### src/rtl/step_seq_pkg.sv
// Shared types and sizing for the modulo-11 step sequencer.
package step_seq_pkg;

  localparam int unsigned CNT_W        = 4;
  localparam int unsigned DEF_MAX_VAL  = 10;
  localparam int unsigned DEF_PRESCALE = 4;
  localparam int unsigned DEF_PW       = 8;

  typedef enum logic {
    ST_IDLE = 1'b0,
    ST_RUN  = 1'b1
  } state_e;

endpackage

### src/rtl/step_seq11_if.sv
// Control/status bundle between the front-panel logic and the step sequencer.
interface step_seq11_if;
  import step_seq_pkg::*;

  logic             start;
  logic             stop;
  logic             dir;
  logic             clear;
  logic             load;
  logic [CNT_W-1:0] load_val;
  logic [CNT_W-1:0] count;
  logic             running;
  logic             tc;
  logic             load_err;

  modport master (
    output start, stop, dir, clear, load, load_val,
    input  count, running, tc, load_err
  );

  modport slave (
    input  start, stop, dir, clear, load, load_val,
    output count, running, tc, load_err
  );

endinterface

### src/rtl/step_prescaler.sv
// PW-bit rate divider: asserts step_tick_c on the enabled cycle where it wraps.
module step_prescaler
  import step_seq_pkg::*;
#(
  parameter int unsigned PRESCALE = DEF_PRESCALE,
  parameter int unsigned PW       = DEF_PW
) (
  input  logic clk,
  input  logic rst_n,
  input  logic clr,
  input  logic en,
  output logic step_tick_c
);

  localparam logic [PW-1:0] TERM = PW'(PRESCALE - 1);

  logic [PW-1:0] cnt_q, cnt_d;

  always_comb begin
    cnt_d       = cnt_q;
    step_tick_c = en && (cnt_q == TERM);
    if (clr) begin
      cnt_d = '0;
    end else if (en) begin
      cnt_d = (cnt_q == TERM) ? '0 : cnt_q + PW'(1);
    end
  end

  always_ff @(posedge clk or negedge rst_n) begin
    if (!rst_n) begin
      cnt_q <= '0;
    end else begin
      cnt_q <= cnt_d;
    end
  end

endmodule

### src/rtl/step_seq11.sv
// Modulo-(MAX_VAL+1) up/down step sequencer feeding the one-hot decode stage.
module step_seq11
  import step_seq_pkg::*;
#(
  parameter int unsigned MAX_VAL  = DEF_MAX_VAL,
  parameter int unsigned PRESCALE = DEF_PRESCALE,
  parameter int unsigned PW       = DEF_PW
) (
  input  logic        clk,
  input  logic        rst_n,
  step_seq11_if.slave bus
);

  localparam logic [CNT_W-1:0] MAX_C = CNT_W'(MAX_VAL);

  state_e           state_q, state_d;
  logic [CNT_W-1:0] count_q, count_d;
  logic             running_q, running_d;
  logic             tc_q, tc_d;
  logic             load_err_q, load_err_d;
  logic             pre_clr_c, pre_en_c, step_tick_c;

  step_prescaler #(
    .PRESCALE (PRESCALE),
    .PW       (PW)
  ) u_prescaler (
    .clk         (clk),
    .rst_n       (rst_n),
    .clr         (pre_clr_c),
    .en          (pre_en_c),
    .step_tick_c (step_tick_c)
  );

  // Next state plus clear > load > step priority on the count register.
  always_comb begin
    state_d    = state_q;
    count_d    = count_q;
    tc_d       = 1'b0;
    load_err_d = 1'b0;
    pre_clr_c  = 1'b0;
    pre_en_c   = (state_q == ST_RUN);

    case (state_q)
      ST_IDLE: begin
        pre_clr_c = 1'b1;
        if (bus.start && !bus.stop) state_d = ST_RUN;
      end
      ST_RUN: begin
        if (bus.stop) state_d = ST_IDLE;
      end
      default: state_d = ST_IDLE;
    endcase

    if (bus.clear) begin
      count_d   = '0;
      pre_clr_c = 1'b1;
    end else if (bus.load) begin
      pre_clr_c = 1'b1;
      if (bus.load_val > MAX_C) begin
        count_d    = MAX_C;
        load_err_d = 1'b1;
      end else begin
        count_d = bus.load_val;
      end
    end else if (step_tick_c && !bus.stop) begin
      if (bus.dir) begin
        if (count_q >= MAX_C) begin
          count_d = '0;
          tc_d    = 1'b1;
        end else begin
          count_d = count_q + CNT_W'(1);
        end
      end else begin
        if (count_q == '0) begin
          count_d = MAX_C;
          tc_d    = 1'b1;
        end else begin
          count_d = count_q - CNT_W'(1);
        end
      end
    end

    running_d = (state_d == ST_RUN);
  end

  always_ff @(posedge clk or negedge rst_n) begin
    if (!rst_n) begin
      state_q    <= ST_IDLE;
      count_q    <= '0;
      running_q  <= 1'b0;
      tc_q       <= 1'b0;
      load_err_q <= 1'b0;
    end else begin
      state_q    <= state_d;
      count_q    <= count_d;
      running_q  <= running_d;
      tc_q       <= tc_d;
      load_err_q <= load_err_d;
    end
  end

  assign bus.count    = count_q;
  assign bus.running  = running_q;
  assign bus.tc       = tc_q;
  assign bus.load_err = load_err_q;

endmodule

### src/flat_wrapper.sv
// flat-port wrapper written by rule: the top's interface ports become plain ports
module step_seq11_flat import step_seq_pkg::*;
#(
  parameter int unsigned MAX_VAL  = DEF_MAX_VAL,
  parameter int unsigned PRESCALE = DEF_PRESCALE,
  parameter int unsigned PW       = DEF_PW
)
  (clk, rst_n, bus_start, bus_stop, bus_dir, bus_clear, bus_load, bus_load_val, bus_count, bus_running, bus_tc, bus_load_err);
  step_seq11_if bus_i ();
  input  logic clk;
  input  logic rst_n;
  input wire logic [$bits(bus_i.start)-1:0] bus_start;
  input wire logic [$bits(bus_i.stop)-1:0] bus_stop;
  input wire logic [$bits(bus_i.dir)-1:0] bus_dir;
  input wire logic [$bits(bus_i.clear)-1:0] bus_clear;
  input wire logic [$bits(bus_i.load)-1:0] bus_load;
  input wire logic [$bits(bus_i.load_val)-1:0] bus_load_val;
  output wire logic [$bits(bus_i.count)-1:0] bus_count;
  output wire logic [$bits(bus_i.running)-1:0] bus_running;
  output wire logic [$bits(bus_i.tc)-1:0] bus_tc;
  output wire logic [$bits(bus_i.load_err)-1:0] bus_load_err;
  assign bus_i.start = bus_start;
  assign bus_i.stop = bus_stop;
  assign bus_i.dir = bus_dir;
  assign bus_i.clear = bus_clear;
  assign bus_i.load = bus_load;
  assign bus_i.load_val = bus_load_val;
  assign bus_count = bus_i.count;
  assign bus_running = bus_i.running;
  assign bus_tc = bus_i.tc;
  assign bus_load_err = bus_i.load_err;
  step_seq11 #(.MAX_VAL(MAX_VAL), .PRESCALE(PRESCALE), .PW(PW)) u_core (.clk(clk), .rst_n(rst_n), .bus(bus_i));
endmodule
### config.mk
export PLATFORM = ihp-sg13g2
export DESIGN_NAME = step_seq11_flat
export DESIGN_NICKNAME = d
export VERILOG_FILES = /design/src/rtl/step_seq_pkg.sv /design/src/rtl/step_seq11_if.sv /design/src/rtl/step_prescaler.sv /design/src/rtl/step_seq11.sv /design/src/flat_wrapper.sv
export SDC_FILE = /design/constraint.sdc
export NUM_CORES = 1
export LEC_CHECK = 0
export ABC_AREA = 1
export BUFFER_PORTS_ARGS = -buffer_cell sg13g2_buf_2
export CAP_MARGIN = 20
export CORE_MARGIN = 20
export CORE_UTILIZATION = 32
export CTS_CLUSTER_DIAMETER = 150
export DETAILED_ROUTE_END_ITERATION = 16
export GPL_TIMING_DRIVEN = 0
export PLACE_DENSITY = 0.59
export SLEW_MARGIN = 20
export SYNTH_ARGS = -nofsm -noshare
export SYNTH_HDL_FRONTEND = slang
export SYNTH_HIERARCHICAL = 1
export SYNTH_SLANG_ARGS = --single-unit
### constraint.sdc
create_clock -name clk -period 1.2 [get_ports clk]
set_clock_uncertainty 0.2 [all_clocks]
set_input_delay 0.24 -clock clk [delete_from_list [all_inputs] [get_ports clk]]
set_output_delay 0.24 -clock clk [all_outputs]
set_load 0.01 [all_outputs]
==> flow_summary.html, run 1 <==
<table>
<tr><th>Metric</th><th>Value</th></tr>
<tr><th colspan="2">Place</th></tr>
<tr><td>Final HPWL from detailed placement</td><td>2350 um</td></tr>
<tr><td>Dpl cell area</td><td>1820 um2</td></tr>
<tr><td>Port Buf Inserts</td><td>17</td></tr>
<tr><td>Final weighted congestion of routability-driven global placement</td><td>0.534</td></tr>
<tr><th colspan="2">STA</th></tr>
<tr><td>Final slew viol count</td><td>0</td></tr>
<tr><td>Pins over their fanout limit</td><td>0</td></tr>
<tr><td>Upper clock frequency limit</td><td>812 MHz</td></tr>
<tr><td>Final worst-path cycle share</td><td>1.03</td></tr>
<tr><td>Setup TNS Final</td><td>-0.121 ns</td></tr>
<tr><td>RSZ-0062 raised after global routing</td><td>yes</td></tr>
<tr><td>Worst-margin pin slew</td><td>0.240 ns</td></tr>
<tr><td>Final count of negative-setup-slack endpoints</td><td>4</td></tr>
<tr><td>Worst-case headroom to the max-slew limit</td><td>0.904</td></tr>
<tr><td>Final Critical Period</td><td>1.23 ns</td></tr>
<tr><td>Hold Fails Final Rpt</td><td>0</td></tr>
<tr><td>Minimum setup slack in the final design</td><td>-0.0321 ns</td></tr>
<tr><th colspan="2">Die</th></tr>
<tr><td>Number of core rows</td><td>18</td></tr>
<tr><td>Std-Cell Core Area</td><td>4830 um2</td></tr>
<tr><td>Die Span Y</td><td>112 um</td></tr>
<tr><td>Die Wd</td><td>112 um</td></tr>
<tr><td>Effective utilization at floorplan</td><td>0.340</td></tr>
<tr><td>IO Count</td><td>18</td></tr>
<tr><td>Number of tap cells added at floorplan</td><td>0</td></tr>
<tr><td>Floorplan die area</td><td>12500 um2</td></tr>
<tr><th colspan="2">Power</th></tr>
<tr><td>Gate power share</td><td>0.119</td></tr>
<tr><td>Worst vdd ir</td><td>5160 uV</td></tr>
<tr><td>Sw Pwr</td><td>0.000221 W</td></tr>
<tr><td>Total power of the final layout</td><td>0.00115 W</td></tr>
<tr><td>Seq pwr share</td><td>0.620</td></tr>
<tr><td>Internal Power</td><td>0.000933 W</td></tr>
<tr><td>Clock network fraction of design power</td><td>0.261</td></tr>
<tr><td>Net switching fraction of the power</td><td>0.191</td></tr>
<tr><td>Power per unit of standard cell area</td><td>563 nW/um2</td></tr>
<tr><td>P_leak</td><td>177 nW</td></tr>
<tr><th colspan="2">GRT</th></tr>
<tr><td>Via count of the first global-routing pass</td><td>926</td></tr>
<tr><td>Largest net degree at the start of global routing</td><td>9</td></tr>
<tr><td>Metal2 global-route usage</td><td>0.0891</td></tr>
<tr><td>Total routing resource utilization after global routing</td><td>0.0386</td></tr>
<tr><td>Overflow left after global routing</td><td>0</td></tr>
<tr><td>Wire length of the first global-routing pass</td><td>5280 um</td></tr>
<tr><td>GR Util Metal4</td><td>0</td></tr>
<tr><td>Busiest grt layer</td><td>Metal2</td></tr>
<tr><td>Number of antenna violations at the first check in global routing</td><td>0</td></tr>
<tr><td>Metal3 demand-to-capacity share in global routing</td><td>0.0678</td></tr>
<tr><th colspan="2">Synth</th></tr>
<tr><td>Portion of synthesized cell area occupied by the leading cell type</td><td>0.447</td></tr>
<tr><td>Commonest cells in the netlist</td><td>sg13g2_nand2_1, sg13g2_nor2_1, sg13g2_dfrbpq_1</td></tr>
<tr><td>Total number of yosys warnings</td><td>5</td></tr>
<tr><td>Most frequently used cell type in the post-synthesis netlist</td><td>sg13g2_nand2_1</td></tr>
<tr><td>Leading post-synthesis cells by cell area</td><td>sg13g2_dfrbpq_1, sg13g2_nand2_1, sg13g2_nor2_1</td></tr>
<tr><td>Post-synthesis average cell area</td><td>13.2 um2</td></tr>
<tr><td>Sequential area share after synthesis</td><td>0.447</td></tr>
<tr><td>Flip-flop and latch count after synthesis</td><td>15</td></tr>
<tr><td>Number of distinct library cells after synthesis</td><td>20</td></tr>
<tr><td>Syn Inst Count</td><td>125</td></tr>
<tr><td>Largest area contributor in the netlist</td><td>sg13g2_dfrbpq_1</td></tr>
<tr><td>Top flip-flop cell by instance count after synthesis</td><td>sg13g2_dfrbpq_1</td></tr>
<tr><td>Syn_nets</td><td>136</td></tr>
<tr><td>Mapped Area</td><td>1640 um2</td></tr>
<tr><th colspan="2">Final layout</th></tr>
<tr><td>Fraction of layout cells with a size suffix above 1</td><td>0.283</td></tr>
<tr><td>Antenna diode count</td><td>0</td></tr>
<tr><td># nets final</td><td>176</td></tr>
<tr><td>Growth of design area from synthesis to finish</td><td>24.8%</td></tr>
<tr><td>Number of fillers in the final layout</td><td>335</td></tr>
<tr><td>Cell area after layout</td><td>2050 um2</td></tr>
<tr><th colspan="2">Clocking</th></tr>
<tr><td>Master cell of the clock root buffer</td><td>sg13g2_buf_4</td></tr>
<tr><td>Level count of the clock H-tree</td><td>2</td></tr>
<tr><td>Clock slew at the register clock pins of the worst setup and hold paths</td><td>0.04 ns</td></tr>
<tr><td>Number of clock sinks seen by CTS</td><td>15</td></tr>
<tr><td>Clock tree from TritonCTS</td><td>built</td></tr>
<tr><td>Clock Path Buffers</td><td>2</td></tr>
<tr><td>Number of buffers added by the clock tree synthesis step</td><td>5</td></tr>
<tr><td>Insertion delay of the later-clocked pin in the worst-skew pair</td><td>0.19 ns</td></tr>
<tr><th colspan="2">Setup path</th></tr>
<tr><td>CP Data Required Time</td><td>1.06 ns</td></tr>
<tr><td>Critical path peak fanout</td><td>4</td></tr>
<tr><td>Cells along the critical path</td><td>nor2_2, nand3_1, nor3_2, inv_4, o21ai_1, buf_2, buf_2, nor2_1, a21oi_1</td></tr>
<tr><td>Largest stage delay, worst path</td><td>0.19 ns</td></tr>
<tr><td>Arrival @ worst endpoint</td><td>1.10 ns</td></tr>
<tr><td>Most Frequent Cell on Critical Path</td><td>sg13g2_buf_2</td></tr>
<tr><td>Critical Path Start Type</td><td>flop</td></tr>
<tr><td>Capturing element type of the critical path</td><td>flop</td></tr>
<tr><td>Worst-path cell with the longest stage delay</td><td>sg13g2_dfrbpq_2</td></tr>
<tr><td>Crit path kind</td><td>flop to flop</td></tr>
<tr><th colspan="2">Run status</th></tr>
<tr><td>Run status</td><td>finished with violations</td></tr>
<tr><td>Failing checks</td><td>negative setup slack</td></tr>
<tr><th colspan="2">Route</th></tr>
<tr><td>Routed vias</td><td>882</td></tr>
<tr><td>Vias/cell</td><td>5.31</td></tr>
<tr><td>Antenna violation net count after detailed routing</td><td>0</td></tr>
<tr><td>Number of iterations in the first detailed-routing pass</td><td>4</td></tr>
<tr><td>Detailed router's first-iteration violation count</td><td>38</td></tr>
<tr><td>Routed WL</td><td>3160 um</td></tr>
<tr><td>DRC violations left</td><td>0</td></tr>
<tr><td>Routed len/inst</td><td>19.0 um</td></tr>
<tr><th colspan="2">Hold path</th></tr>
<tr><td>Class of the tightest hold or removal check</td><td>input port to flop</td></tr>
<tr><th colspan="2">Flow run</th></tr>
<tr><td>Number of max-cap violations</td><td>0</td></tr>
</table>
==> path summary, 6_finish.rpt <==
| kind | startpoint | to | slack, ns | depth (start not counted) |
|---|---|---|---|---|
| setup / recovery | u_core/u_prescaler/cnt_q[6]$_DFFE_PN0P_ | u_core/bus.count[3]$_DFFE_PN0P_ | -0.03 | 9 |
| hold / removal | bus_start | u_core/bus.running$_DFF_PN0_ | 0.03 | 3 |
| setup reg to reg | u_core/u_prescaler/cnt_q[6]$_DFFE_PN0P_ | u_core/bus.count[3]$_DFFE_PN0P_ | -0.03 | 9 |
| hold reg to reg | u_core/u_prescaler/cnt_q[1]$_DFFE_PN0P_ | u_core/u_prescaler/cnt_q[1]$_DFFE_PN0P_ | 0.14 | 2 |
| max in group asynchronous | rst_n | u_core/bus.load_err$_DFF_PN0_ | 0.48 | 2 |
| min in group asynchronous | rst_n | u_core/u_prescaler/cnt_q[2]$_DFFE_PN0P_ | 0.26 | 2 |
==> worst max-delay path, delay by kind of cell, from the launching register on <==
| kind | cells | cell delay (ns) |
|---|---|---|
| AND/OR/NAND/NOR | 4 | 0.34 |
| flip-flops | 1 | 0.19 |
| AO/OA/AOI/OAI | 2 | 0.14 |
| buffers and inverters | 3 | 0.24 |
==> area by class of cell <==
class / count / area [um2] / area share
Timing Repair Buffer: 33 / 285 / 0.139
Clock inverter: 1 / 5.44 / 0.00265
Sequential cell: 15 / 746 / 0.363
Clock buffer: 7 / 87.1 / 0.0424
Inverter: 17 / 118 / 0.0575
Multi-Input combinational cell: 93 / 811 / 0.395
==> power by group through the flow <==
stage	Clock [W]	Sequential (W)	Combinational, W
after floorplan	0	0.000723	0.0000742
after global placement	0	0.000722	0.000125
after detailed placement	0	0.000723	0.000130
after CTS	0.000307	0.000716	0.000138
after global routing	0.000326	0.000718	0.000156
final	0.000301	0.000716	0.000137
==> cells in the final DEF (no fill, tap or decap) <==
cell type / netlist / final
sg13g2_nor2_2: 4 / 6
sg13g2_a21oi_1: 6 / 6
sg13g2_buf_4: 0 / 5
sg13g2_dlygate4sd3_1: 0 / 1
sg13g2_inv_4: 1 / 2
sg13g2_nor3_2: 2 / 3
sg13g2_dfrbpq_2: 0 / 6
sg13g2_dfrbpq_1: 15 / 9
sg13g2_a21oi_2: 1 / 1
sg13g2_xnor2_1: 2 / 2
sg13g2_nor3_1: 6 / 5
sg13g2_nand3_1: 5 / 5
sg13g2_inv_1: 14 / 14
sg13g2_nor4_1: 2 / 2
sg13g2_nor2b_1: 2 / 2
sg13g2_o21ai_1: 2 / 2
sg13g2_inv_8: 1 / 1
sg13g2_nand2_1: 30 / 30
sg13g2_buf_1: 0 / 14
sg13g2_nand2b_1: 6 / 6
sg13g2_nand2_2: 2 / 2
sg13g2_nor2_1: 22 / 20
sg13g2_inv_2: 1 / 1
sg13g2_buf_2: 0 / 20
sg13g2_nand4_1: 1 / 1
==> layer usage <==
layer	share of wire	routed length [um]
Metal5	0	0
Metal4	0.0092	29
Metal3	0.48	1510
Metal2	0.51	1620
==> timing repair <==
item,in CTS,in global routing
hold buffers,1,0
setup buffers,10,3
setup endpoints to repair,4,7
hold endpoints to repair,2,0
pin swaps,3,2
resized for setup,8,1
==> per-stage QoR <==
step | setup slack [ns] | instances | util | hold WS [ns]
finish | -0.0321 | 166 | 0.425 | 0.0289
global route | -0.151 | 166 | 0.425 | 0.0526
CTS | -0.0208 | 163 | 0.419 | 0.0288
detailed placement | -0.211 | 144 | 0.377 | 0.116
global placement | -0.191 | 142 | 0.374 | 0.109
floorplan | -0.0299 | 125 | - | 0.0922
==> registers in the layout, indices dropped and copies added, names as in the netlist <==
register                  cells
u_core/u_prescaler/cnt_q      8
u_core/bus.load_err           1
u_core/bus.tc                 1
u_core/bus.count              4
u_core/bus.running            1
==> logic make-up (layout without fill, tap and decap cells) <==
family	count (synthesis)	count (layout)	share of synthesized area
compound gates	9	9	0.0530
flops	15	15	0.447
simple gates	82	82	0.414
buf+inv	17	58	0.0684
xor+xnor	2	2	0.0177
Power figures use the tool's default switching activity.
==> run 2: changes to the inputs <==
--- a/config.mk
+++ b/config.mk
@@ -13,7 +13,7 @@
 export CTS_CLUSTER_DIAMETER = 150
 export DETAILED_ROUTE_END_ITERATION = 16
 export GPL_TIMING_DRIVEN = 0
-export PLACE_DENSITY = 0.59
+export PLACE_DENSITY = 0.57
 export SLEW_MARGIN = 20
 export SYNTH_ARGS = -nofsm -noshare
 export SYNTH_HDL_FRONTEND = slang
==> constraint.sdc (replaced) <==
create_clock -name clk -period 1.6 [get_ports clk]
set_clock_uncertainty 0.2 [all_clocks]
set_input_delay 0.24 -clock clk [delete_from_list [all_inputs] [get_ports clk]]
set_output_delay 0.24 -clock clk [all_outputs]
set_load 0.01 [all_outputs]
==> run 2 against run 1 <==
  * The flow now finishes without violations
  * Worst setup slack better by 0.25 ns
  * Final area down 5.9%
  * Non-clock buffer count down 10
  * Fmax down 11%
  * Combinational power down 28%
  * Routed wire length down 8.4%
  * Sequential power down 25%
  * Critical endpoint is now u_core/bus.count[1]$_DFFE_PN0P_
  * Highest routed layer unchanged
==> flow_summary.html, run 2 (same netlist as run 1, synthesis figures left out) <==
<table>
<tr><th>Metric</th><th>Value</th></tr>
<tr><th colspan="2">Run status</th></tr>
<tr><td>Run status</td><td>completed</td></tr>
<tr><th colspan="2">Die</th></tr>
<tr><td>Die Wd</td><td>112 um</td></tr>
<tr><td>Die Span Y</td><td>112 um</td></tr>
<tr><td>Effective utilization at floorplan</td><td>0.340</td></tr>
<tr><td>Floorplan die area</td><td>12500 um2</td></tr>
<tr><td>IO Count</td><td>18</td></tr>
<tr><td>Number of core rows</td><td>18</td></tr>
<tr><td>Std-Cell Core Area</td><td>4830 um2</td></tr>
<tr><td>Number of tap cells added at floorplan</td><td>0</td></tr>
<tr><th colspan="2">Place</th></tr>
<tr><td>Final weighted congestion of routability-driven global placement</td><td>0.508</td></tr>
<tr><td>Dpl cell area</td><td>1810 um2</td></tr>
<tr><td>Port Buf Inserts</td><td>17</td></tr>
<tr><td>Final HPWL from detailed placement</td><td>2270 um</td></tr>
<tr><th colspan="2">STA</th></tr>
<tr><td>Final count of negative-setup-slack endpoints</td><td>0</td></tr>
<tr><td>RSZ-0062 raised after global routing</td><td>no</td></tr>
<tr><td>Worst-case headroom to the max-slew limit</td><td>0.903</td></tr>
<tr><td>Upper clock frequency limit</td><td>725 MHz</td></tr>
<tr><td>Final worst-path cycle share</td><td>0.862</td></tr>
<tr><td>Setup TNS Final</td><td>0 ns</td></tr>
<tr><td>Final slew viol count</td><td>0</td></tr>
<tr><td>Final Critical Period</td><td>1.38 ns</td></tr>
<tr><td>Pins over their fanout limit</td><td>0</td></tr>
<tr><td>Hold Fails Final Rpt</td><td>0</td></tr>
<tr><td>Worst-margin pin slew</td><td>0.242 ns</td></tr>
<tr><th colspan="2">Power</th></tr>
<tr><td>Total power of the final layout</td><td>0.000840 W</td></tr>
<tr><td>Clock network fraction of design power</td><td>0.244</td></tr>
<tr><td>Net switching fraction of the power</td><td>0.186</td></tr>
<tr><td>Internal Power</td><td>0.000684 W</td></tr>
<tr><td>Sw Pwr</td><td>0.000156 W</td></tr>
<tr><td>Seq pwr share</td><td>0.639</td></tr>
<tr><td>P_leak</td><td>186 nW</td></tr>
<tr><td>Gate power share</td><td>0.118</td></tr>
<tr><td>Worst vdd ir</td><td>3400 uV</td></tr>
<tr><td>Power per unit of standard cell area</td><td>435 nW/um2</td></tr>
<tr><th colspan="2">Final layout</th></tr>
<tr><td>Commonest non-fill, non-tap cell in the layout</td><td>sg13g2_nand2_1</td></tr>
<tr><td># nets final</td><td>166</td></tr>
<tr><td>Commonest cells after routing, fill and taps aside</td><td>sg13g2_nand2_1, sg13g2_nor2_1, sg13g2_buf_2</td></tr>
<tr><td>Number of flip-flops in the largest register</td><td>8</td></tr>
<tr><td>Cell area after layout</td><td>1930 um2</td></tr>
<tr><td>Growth of design area from synthesis to finish</td><td>17.4%</td></tr>
<tr><td>Register bank with the most flops</td><td>u_core/u_prescaler/cnt_q</td></tr>
<tr><td>Antenna diode count</td><td>0</td></tr>
<tr><td>Fraction of layout cells with a size suffix above 1</td><td>0.227</td></tr>
<tr><th colspan="2">Setup path</th></tr>
<tr><td>CP Data Required Time</td><td>1.46 ns</td></tr>
<tr><td>Critical path peak fanout</td><td>7</td></tr>
<tr><td>Capturing element type of the critical path</td><td>flop</td></tr>
<tr><td>Bufs and invs on worst path</td><td>2</td></tr>
<tr><td>Critical Path Start Type</td><td>flop</td></tr>
<tr><td>Kind of cell with the highest combined delay on the critical path</td><td>simple AND/OR/NAND/NOR gates</td></tr>
<tr><td>Largest stage delay, worst path</td><td>0.24 ns</td></tr>
<tr><td>Worst-path cell with the longest stage delay</td><td>sg13g2_dfrbpq_1</td></tr>
<tr><td>Cells along the critical path</td><td>nand3_1, nor3_1, inv_4, o21ai_1, buf_2, o21ai_1, nor2_1, a21oi_1</td></tr>
<tr><td>Most Frequent Cell on Critical Path</td><td>sg13g2_o21ai_1</td></tr>
<tr><td>Crit path kind</td><td>flop to flop</td></tr>
<tr><td>Arrival @ worst endpoint</td><td>1.24 ns</td></tr>
<tr><th colspan="2">Route</th></tr>
<tr><td>Detailed router's first-iteration violation count</td><td>20</td></tr>
<tr><td>Vias/cell</td><td>5.36</td></tr>
<tr><td>Antenna violation net count after detailed routing</td><td>0</td></tr>
<tr><td>Routed len/inst</td><td>18.8 um</td></tr>
<tr><td>DRC violations left</td><td>0</td></tr>
<tr><td>Metal2 wire length</td><td>1500 um</td></tr>
<tr><td>Number of iterations in the first detailed-routing pass</td><td>4</td></tr>
<tr><td>Routed vias</td><td>826</td></tr>
<tr><td>Metal3 wire length</td><td>1330 um</td></tr>
<tr><td>Top layer used by detailed routing</td><td>Metal4</td></tr>
<tr><td>Length of routed Metal4 wiring</td><td>60 um</td></tr>
<tr><td>Routed WL</td><td>2890 um</td></tr>
<tr><th colspan="2">Clocking</th></tr>
<tr><td>Clock tree from TritonCTS</td><td>built</td></tr>
<tr><td>Resize count post-CTS</td><td>0</td></tr>
<tr><td>Insertion delay of the later-clocked pin in the worst-skew pair</td><td>0.18 ns</td></tr>
<tr><td>Level count of the clock H-tree</td><td>2</td></tr>
<tr><td>Master cell of the clock root buffer</td><td>sg13g2_buf_4</td></tr>
<tr><td>Number of clock sinks seen by CTS</td><td>15</td></tr>
<tr><td>Clock Path Buffers</td><td>2</td></tr>
<tr><td>Clock slew at the register clock pins of the worst setup and hold paths</td><td>0.04 ns</td></tr>
<tr><td>Number of buffers added by the clock tree synthesis step</td><td>5</td></tr>
<tr><th colspan="2">GRT</th></tr>
<tr><td>Via count of the first global-routing pass</td><td>837</td></tr>
<tr><td>Wire length of the first global-routing pass</td><td>4700 um</td></tr>
<tr><td>Number of antenna violations at the first check in global routing</td><td>0</td></tr>
<tr><td>Overflow left after global routing</td><td>0</td></tr>
<tr><td>Largest net degree at the start of global routing</td><td>9</td></tr>
<tr><td>Total routing resource utilization after global routing</td><td>0.0349</td></tr>
<tr><th colspan="2">Hold path</th></tr>
<tr><td>Class of the tightest hold or removal check</td><td>input port to flop</td></tr>
<tr><th colspan="2">Flow run</th></tr>
<tr><td>Number of max-cap violations</td><td>0</td></tr>
</table>
## run 2: layer usage
metal   track usage  vias to the layer above
Metal2       0.0841                      343
Metal5            0                        -
Metal1            -                      463
Metal3       0.0588                       20
Metal4            0                        0
## run 2: worst min-delay path: stages
cell           delay, ns
sg13g2_buf_2        0.06
sg13g2_nor2_1       0.05
sg13g2_nor2_1       0.03
## run 2: area by class of cell
class | count | area (um2)
Timing Repair Buffer | 23 | 209
Clock inverter | 1 | 5.44
Fill cell | 323 | 2900
Sequential cell | 15 | 735
Clock buffer | 5 | 72.6
Inverter | 17 | 112
Multi-Input combinational cell | 93 | 797
## run 2: metrics by stage
step	utilization	setup WS, ns	hold WS, ns	std cells
final	0.399	0.221	0.0292	154
after global routing	0.399	0.0976	0.0439	154
after CTS	0.395	0.112	0.0252	151
after detailed placement	0.375	0.133	0.109	144
after global placement	0.372	0.156	0.110	142
after floorplan	-	0.298	0.0915	125
## run 2: power groups by stage
stage | registers [W] | clock network (W) | logic, W
after floorplan | 0.000542 | 0 | 0.0000556
after global placement | 0.000542 | 0 | 0.0000936
after detailed placement | 0.000542 | 0 | 0.0000966
after CTS | 0.000537 | 0.000210 | 0.0000983
after global routing | 0.000539 | 0.000226 | 0.000114
final | 0.000537 | 0.000205 | 0.0000988
## run 2: final timing paths
| kind | from | to | slack (ns) | cells past startpoint |
|---|---|---|---|---|
| max | u_core/bus.running$_DFF_PN0_ | u_core/bus.count[1]$_DFFE_PN0P_ | 0.22 | 8 |
| min | bus_start | u_core/bus.running$_DFF_PN0_ | 0.03 | 3 |
| max reg2reg | u_core/bus.running$_DFF_PN0_ | u_core/bus.count[1]$_DFFE_PN0P_ | 0.22 | 8 |
| min reg2reg | u_core/u_prescaler/cnt_q[6]$_DFFE_PN0P_ | u_core/u_prescaler/cnt_q[6]$_DFFE_PN0P_ | 0.12 | 2 |
| max in group asynchronous | rst_n | u_core/u_prescaler/cnt_q[0]$_DFFE_PN0P_ | 0.64 | 3 |
| min in group asynchronous | rst_n | u_core/u_prescaler/cnt_q[4]$_DFFE_PN0P_ | 0.26 | 2 |
## run 2: timing repair
| action | in CTS | in global routing |
|---|---|---|
| setup buffers | 0 | 3 |
| hold endpoints to repair | 2 | 0 |
| setup endpoints to repair | 0 | 4 |
| hold buffers | 1 | 0 |
==> run 3: changes to the inputs <==
--- a/config.mk
+++ b/config.mk
@@ -10,9 +10,10 @@
 export CAP_MARGIN = 20
 export CORE_MARGIN = 20
 export CORE_UTILIZATION = 32
-export CTS_CLUSTER_DIAMETER = 150
+export CTS_CLUSTER_DIAMETER = 200
 export DETAILED_ROUTE_END_ITERATION = 16
 export GPL_TIMING_DRIVEN = 0
+export HOLD_SLACK_MARGIN = 0.12
 export PLACE_DENSITY = 0.57
 export SLEW_MARGIN = 20
 export SYNTH_ARGS = -nofsm -noshare
==> run 3 against run 2 <==
  * Sequential power about the same
  * Final cell count up 3.2%
  * Critical path type is now input port to flop
  * Die area unchanged
  * Worst setup slack worse by 0.074 ns
  * Clock power about the same
  * Register-to-register slack about the same
  * Total power up 0.84%
  * Non-clock buffer count up 5
  * Combinational power up 7%
  * Largest cell class unchanged
  * Flip-flop and latch count unchanged
  * Fmax down 5.1%
  * Clock-buffer cell count unchanged
==> flow_summary.html, run 3 (same netlist as run 1, synthesis figures left out) <==
<table>
<tr><th>Metric</th><th>Value</th></tr>
<tr><th colspan="2">Power</th></tr>
<tr><td>Seq pwr share</td><td>0.633</td></tr>
<tr><td>Clock network fraction of design power</td><td>0.241</td></tr>
<tr><td>Worst vdd ir</td><td>3270 uV</td></tr>
<tr><td>P_leak</td><td>184 nW</td></tr>
<tr><td>Internal Power</td><td>0.000690 W</td></tr>
<tr><td>Gate power share</td><td>0.125</td></tr>
<tr><td>Sw Pwr</td><td>0.000157 W</td></tr>
<tr><td>Net switching fraction of the power</td><td>0.185</td></tr>
<tr><td>Power per unit of standard cell area</td><td>421 nW/um2</td></tr>
<tr><th colspan="2">Die</th></tr>
<tr><td>Die Wd</td><td>112 um</td></tr>
<tr><td>Std-Cell Core Area</td><td>4830 um2</td></tr>
<tr><td>Number of core rows</td><td>18</td></tr>
<tr><td>Effective utilization at floorplan</td><td>0.340</td></tr>
<tr><td>Floorplan die area</td><td>12500 um2</td></tr>
<tr><td>Die Span Y</td><td>112 um</td></tr>
<tr><td>Number of tap cells added at floorplan</td><td>0</td></tr>
<tr><td>IO Count</td><td>18</td></tr>
<tr><th colspan="2">Final layout</th></tr>
<tr><td>Number of fillers in the final layout</td><td>316</td></tr>
<tr><td>Fraction of layout cells with a size suffix above 1</td><td>0.220</td></tr>
<tr><td>Commonest cells after routing, fill and taps aside</td><td>sg13g2_nand2_1, sg13g2_nor2_1, sg13g2_buf_2</td></tr>
<tr><td>Cell area after layout</td><td>2010 um2</td></tr>
<tr><td>Growth of design area from synthesis to finish</td><td>22.4%</td></tr>
<tr><td>Antenna diode count</td><td>0</td></tr>
<tr><td>Number of flip-flops in the largest register</td><td>8</td></tr>
<tr><td># nets final</td><td>171</td></tr>
<tr><td>Commonest non-fill, non-tap cell in the layout</td><td>sg13g2_nand2_1</td></tr>
<tr><td>Register bank with the most flops</td><td>u_core/u_prescaler/cnt_q</td></tr>
<tr><th colspan="2">STA</th></tr>
<tr><td>Final slew viol count</td><td>0</td></tr>
<tr><td>Pins over their fanout limit</td><td>0</td></tr>
<tr><td>Hold Fails Final Rpt</td><td>0</td></tr>
<tr><td>Worst-margin pin slew</td><td>0.242 ns</td></tr>
<tr><td>RSZ-0062 raised after global routing</td><td>no</td></tr>
<tr><td>Upper clock frequency limit</td><td>689 MHz</td></tr>
<tr><td>Final count of negative-setup-slack endpoints</td><td>0</td></tr>
<tr><td>Worst-case headroom to the max-slew limit</td><td>0.903</td></tr>
<tr><td>Final worst-path cycle share</td><td>0.908</td></tr>
<tr><td>Final Critical Period</td><td>1.45 ns</td></tr>
<tr><td>Setup TNS Final</td><td>0 ns</td></tr>
<tr><th colspan="2">Setup path</th></tr>
<tr><td>Critical path peak fanout</td><td>4</td></tr>
<tr><td>Most Frequent Cell on Critical Path</td><td>sg13g2_dlygate4sd3_1</td></tr>
<tr><td>Register-to-register path setup slack</td><td>0.22 ns</td></tr>
<tr><td>Crit path kind</td><td>input port to flop</td></tr>
<tr><td>Cell count of the worst reg-to-reg path</td><td>8</td></tr>
<tr><td>Cells along the critical path</td><td>dlygate4sd3_1, buf_2, nand2b_1, nor2_1, dlygate4sd3_1</td></tr>
<tr><td>Worst-path cell with the longest stage delay</td><td>sg13g2_dlygate4sd3_1</td></tr>
<tr><td>Largest stage delay, worst path</td><td>0.38 ns</td></tr>
<tr><td>CP Data Required Time</td><td>1.46 ns</td></tr>
<tr><td>Capturing element type of the critical path</td><td>flop</td></tr>
<tr><td>Critical Path Start Type</td><td>input port</td></tr>
<tr><td>Arrival @ worst endpoint</td><td>1.32 ns</td></tr>
<tr><th colspan="2">Route</th></tr>
<tr><td>Vias/cell</td><td>5.25</td></tr>
<tr><td>Antenna violation net count after detailed routing</td><td>0</td></tr>
<tr><td>Routed WL</td><td>2910 um</td></tr>
<tr><td>Number of iterations in the first detailed-routing pass</td><td>4</td></tr>
<tr><td>Detailed router's first-iteration violation count</td><td>18</td></tr>
<tr><td>Routed len/inst</td><td>18.3 um</td></tr>
<tr><td>Routed vias</td><td>834</td></tr>
<tr><td>DRC violations left</td><td>0</td></tr>
<tr><th colspan="2">Clocking</th></tr>
<tr><td>Master cell of the clock root buffer</td><td>sg13g2_buf_4</td></tr>
<tr><td>Clock slew at the register clock pins of the worst setup and hold paths</td><td>0.04 ns</td></tr>
<tr><td>Clock Path Buffers</td><td>2</td></tr>
<tr><td>Number of clock sinks seen by CTS</td><td>15</td></tr>
<tr><td>Insertion delay of the later-clocked pin in the worst-skew pair</td><td>0.18 ns</td></tr>
<tr><td>Number of buffers added by the clock tree synthesis step</td><td>5</td></tr>
<tr><td>Level count of the clock H-tree</td><td>2</td></tr>
<tr><td>Clock tree from TritonCTS</td><td>built</td></tr>
<tr><th colspan="2">Place</th></tr>
<tr><td>Final HPWL from detailed placement</td><td>2270 um</td></tr>
<tr><td>Final weighted congestion of routability-driven global placement</td><td>0.508</td></tr>
<tr><td>Dpl cell area</td><td>1810 um2</td></tr>
<tr><td>Port Buf Inserts</td><td>17</td></tr>
<tr><th colspan="2">Flow run</th></tr>
<tr><td>Number of max-cap violations</td><td>0</td></tr>
<tr><th colspan="2">GRT</th></tr>
<tr><td>Number of antenna violations at the first check in global routing</td><td>0</td></tr>
<tr><td>Total routing resource utilization after global routing</td><td>0.0348</td></tr>
<tr><td>Overflow left after global routing</td><td>0</td></tr>
<tr><td>Via count of the first global-routing pass</td><td>841</td></tr>
<tr><td>Wire length of the first global-routing pass</td><td>4720 um</td></tr>
<tr><td>Largest net degree at the start of global routing</td><td>9</td></tr>
<tr><th colspan="2">Hold path</th></tr>
<tr><td>Hold Path Stages</td><td>2</td></tr>
<tr><td>Class of the tightest hold or removal check</td><td>flop to flop</td></tr>
<tr><th colspan="2">Run status</th></tr>
<tr><td>Run status</td><td>completed</td></tr>
</table>
-- run 3: changes by cell type in the layout (fill, tap and decap cells not counted), sizes merged --
cell | before | now
dlygate4sd3 | 1 | 6
-- run 3: timing repair --
| item | CTS | global route |
|---|---|---|
| hold endpoints to repair | 5 | 0 |
| setup buffers | 0 | 3 |
| gates resized for setup | 0 | 0 |
| endpoints found under the setup margin | 0 | 4 |
| hold buffers | 6 | 0 |
-- run 3: stage by stage --
step	instances	utilization	worst slack [ns]	total power (W)	hold slack, ns
2_1_floorplan	125	-	0.298	0.000598	0.0915
3_3_place_gp	142	0.372	0.156	0.000635	0.110
3_5_place_dp	144	0.375	0.133	0.000639	0.109
4_1_cts	156	0.411	0.112	0.000853	0.121
5_1_grt	159	0.416	0.0976	0.000886	0.135
6_report	159	0.416	0.148	0.000848	0.117
-- run 3: area by class of cell --
type | count | area, um2 | area share
Clock buffer | 5 | 72.6 | 0.0361
Inverter | 17 | 112 | 0.0559
Multi-Input combinational cell | 93 | 797 | 0.396
Clock inverter | 1 | 5.44 | 0.00271
Sequential cell | 15 | 735 | 0.365
Timing Repair Buffer | 28 | 290 | 0.144
-- run 3: worst paths after layout --
kind	from	end
max in group asynchronous	rst_n	u_core/u_prescaler/cnt_q[0]$_DFFE_PN0P_
hold reg to reg	u_core/u_prescaler/cnt_q[6]$_DFFE_PN0P_	u_core/u_prescaler/cnt_q[6]$_DFFE_PN0P_
hold / removal	u_core/u_prescaler/cnt_q[6]$_DFFE_PN0P_	u_core/u_prescaler/cnt_q[6]$_DFFE_PN0P_
setup / recovery	bus_clear	u_core/bus.load_err$_DFF_PN0_
setup reg to reg	u_core/bus.running$_DFF_PN0_	u_core/bus.count[1]$_DFFE_PN0P_
min in group asynchronous	rst_n	u_core/u_prescaler/cnt_q[4]$_DFFE_PN0P_
-- run 3: critical path: cells and delay by family --
family                 cells  cell delay (ns)
and+or+nand+nor            2             0.25
buffers and inverters      3             0.83
-- run 3: layer usage --
layer | routed length [um] | global-route usage | vias up
Metal2 | 1540 | 0.0848 | 348
Metal3 | 1330 | 0.0579 | 14
Metal1 | - | - | 472
Metal5 | 0 | 0 | -
Metal4 | 44 | 0 | 0
-- run 3: power by group through the flow --
stage | clock network, W | registers (W) | logic (W)
floorplan | 0 | 0.000542 | 0.0000556
CTS | 0.000210 | 0.000537 | 0.000105
detailed placement | 0 | 0.000542 | 0.0000966
finish | 0.000205 | 0.000537 | 0.000106
global route | 0.000226 | 0.000539 | 0.000121
global placement | 0 | 0.000542 | 0.0000936
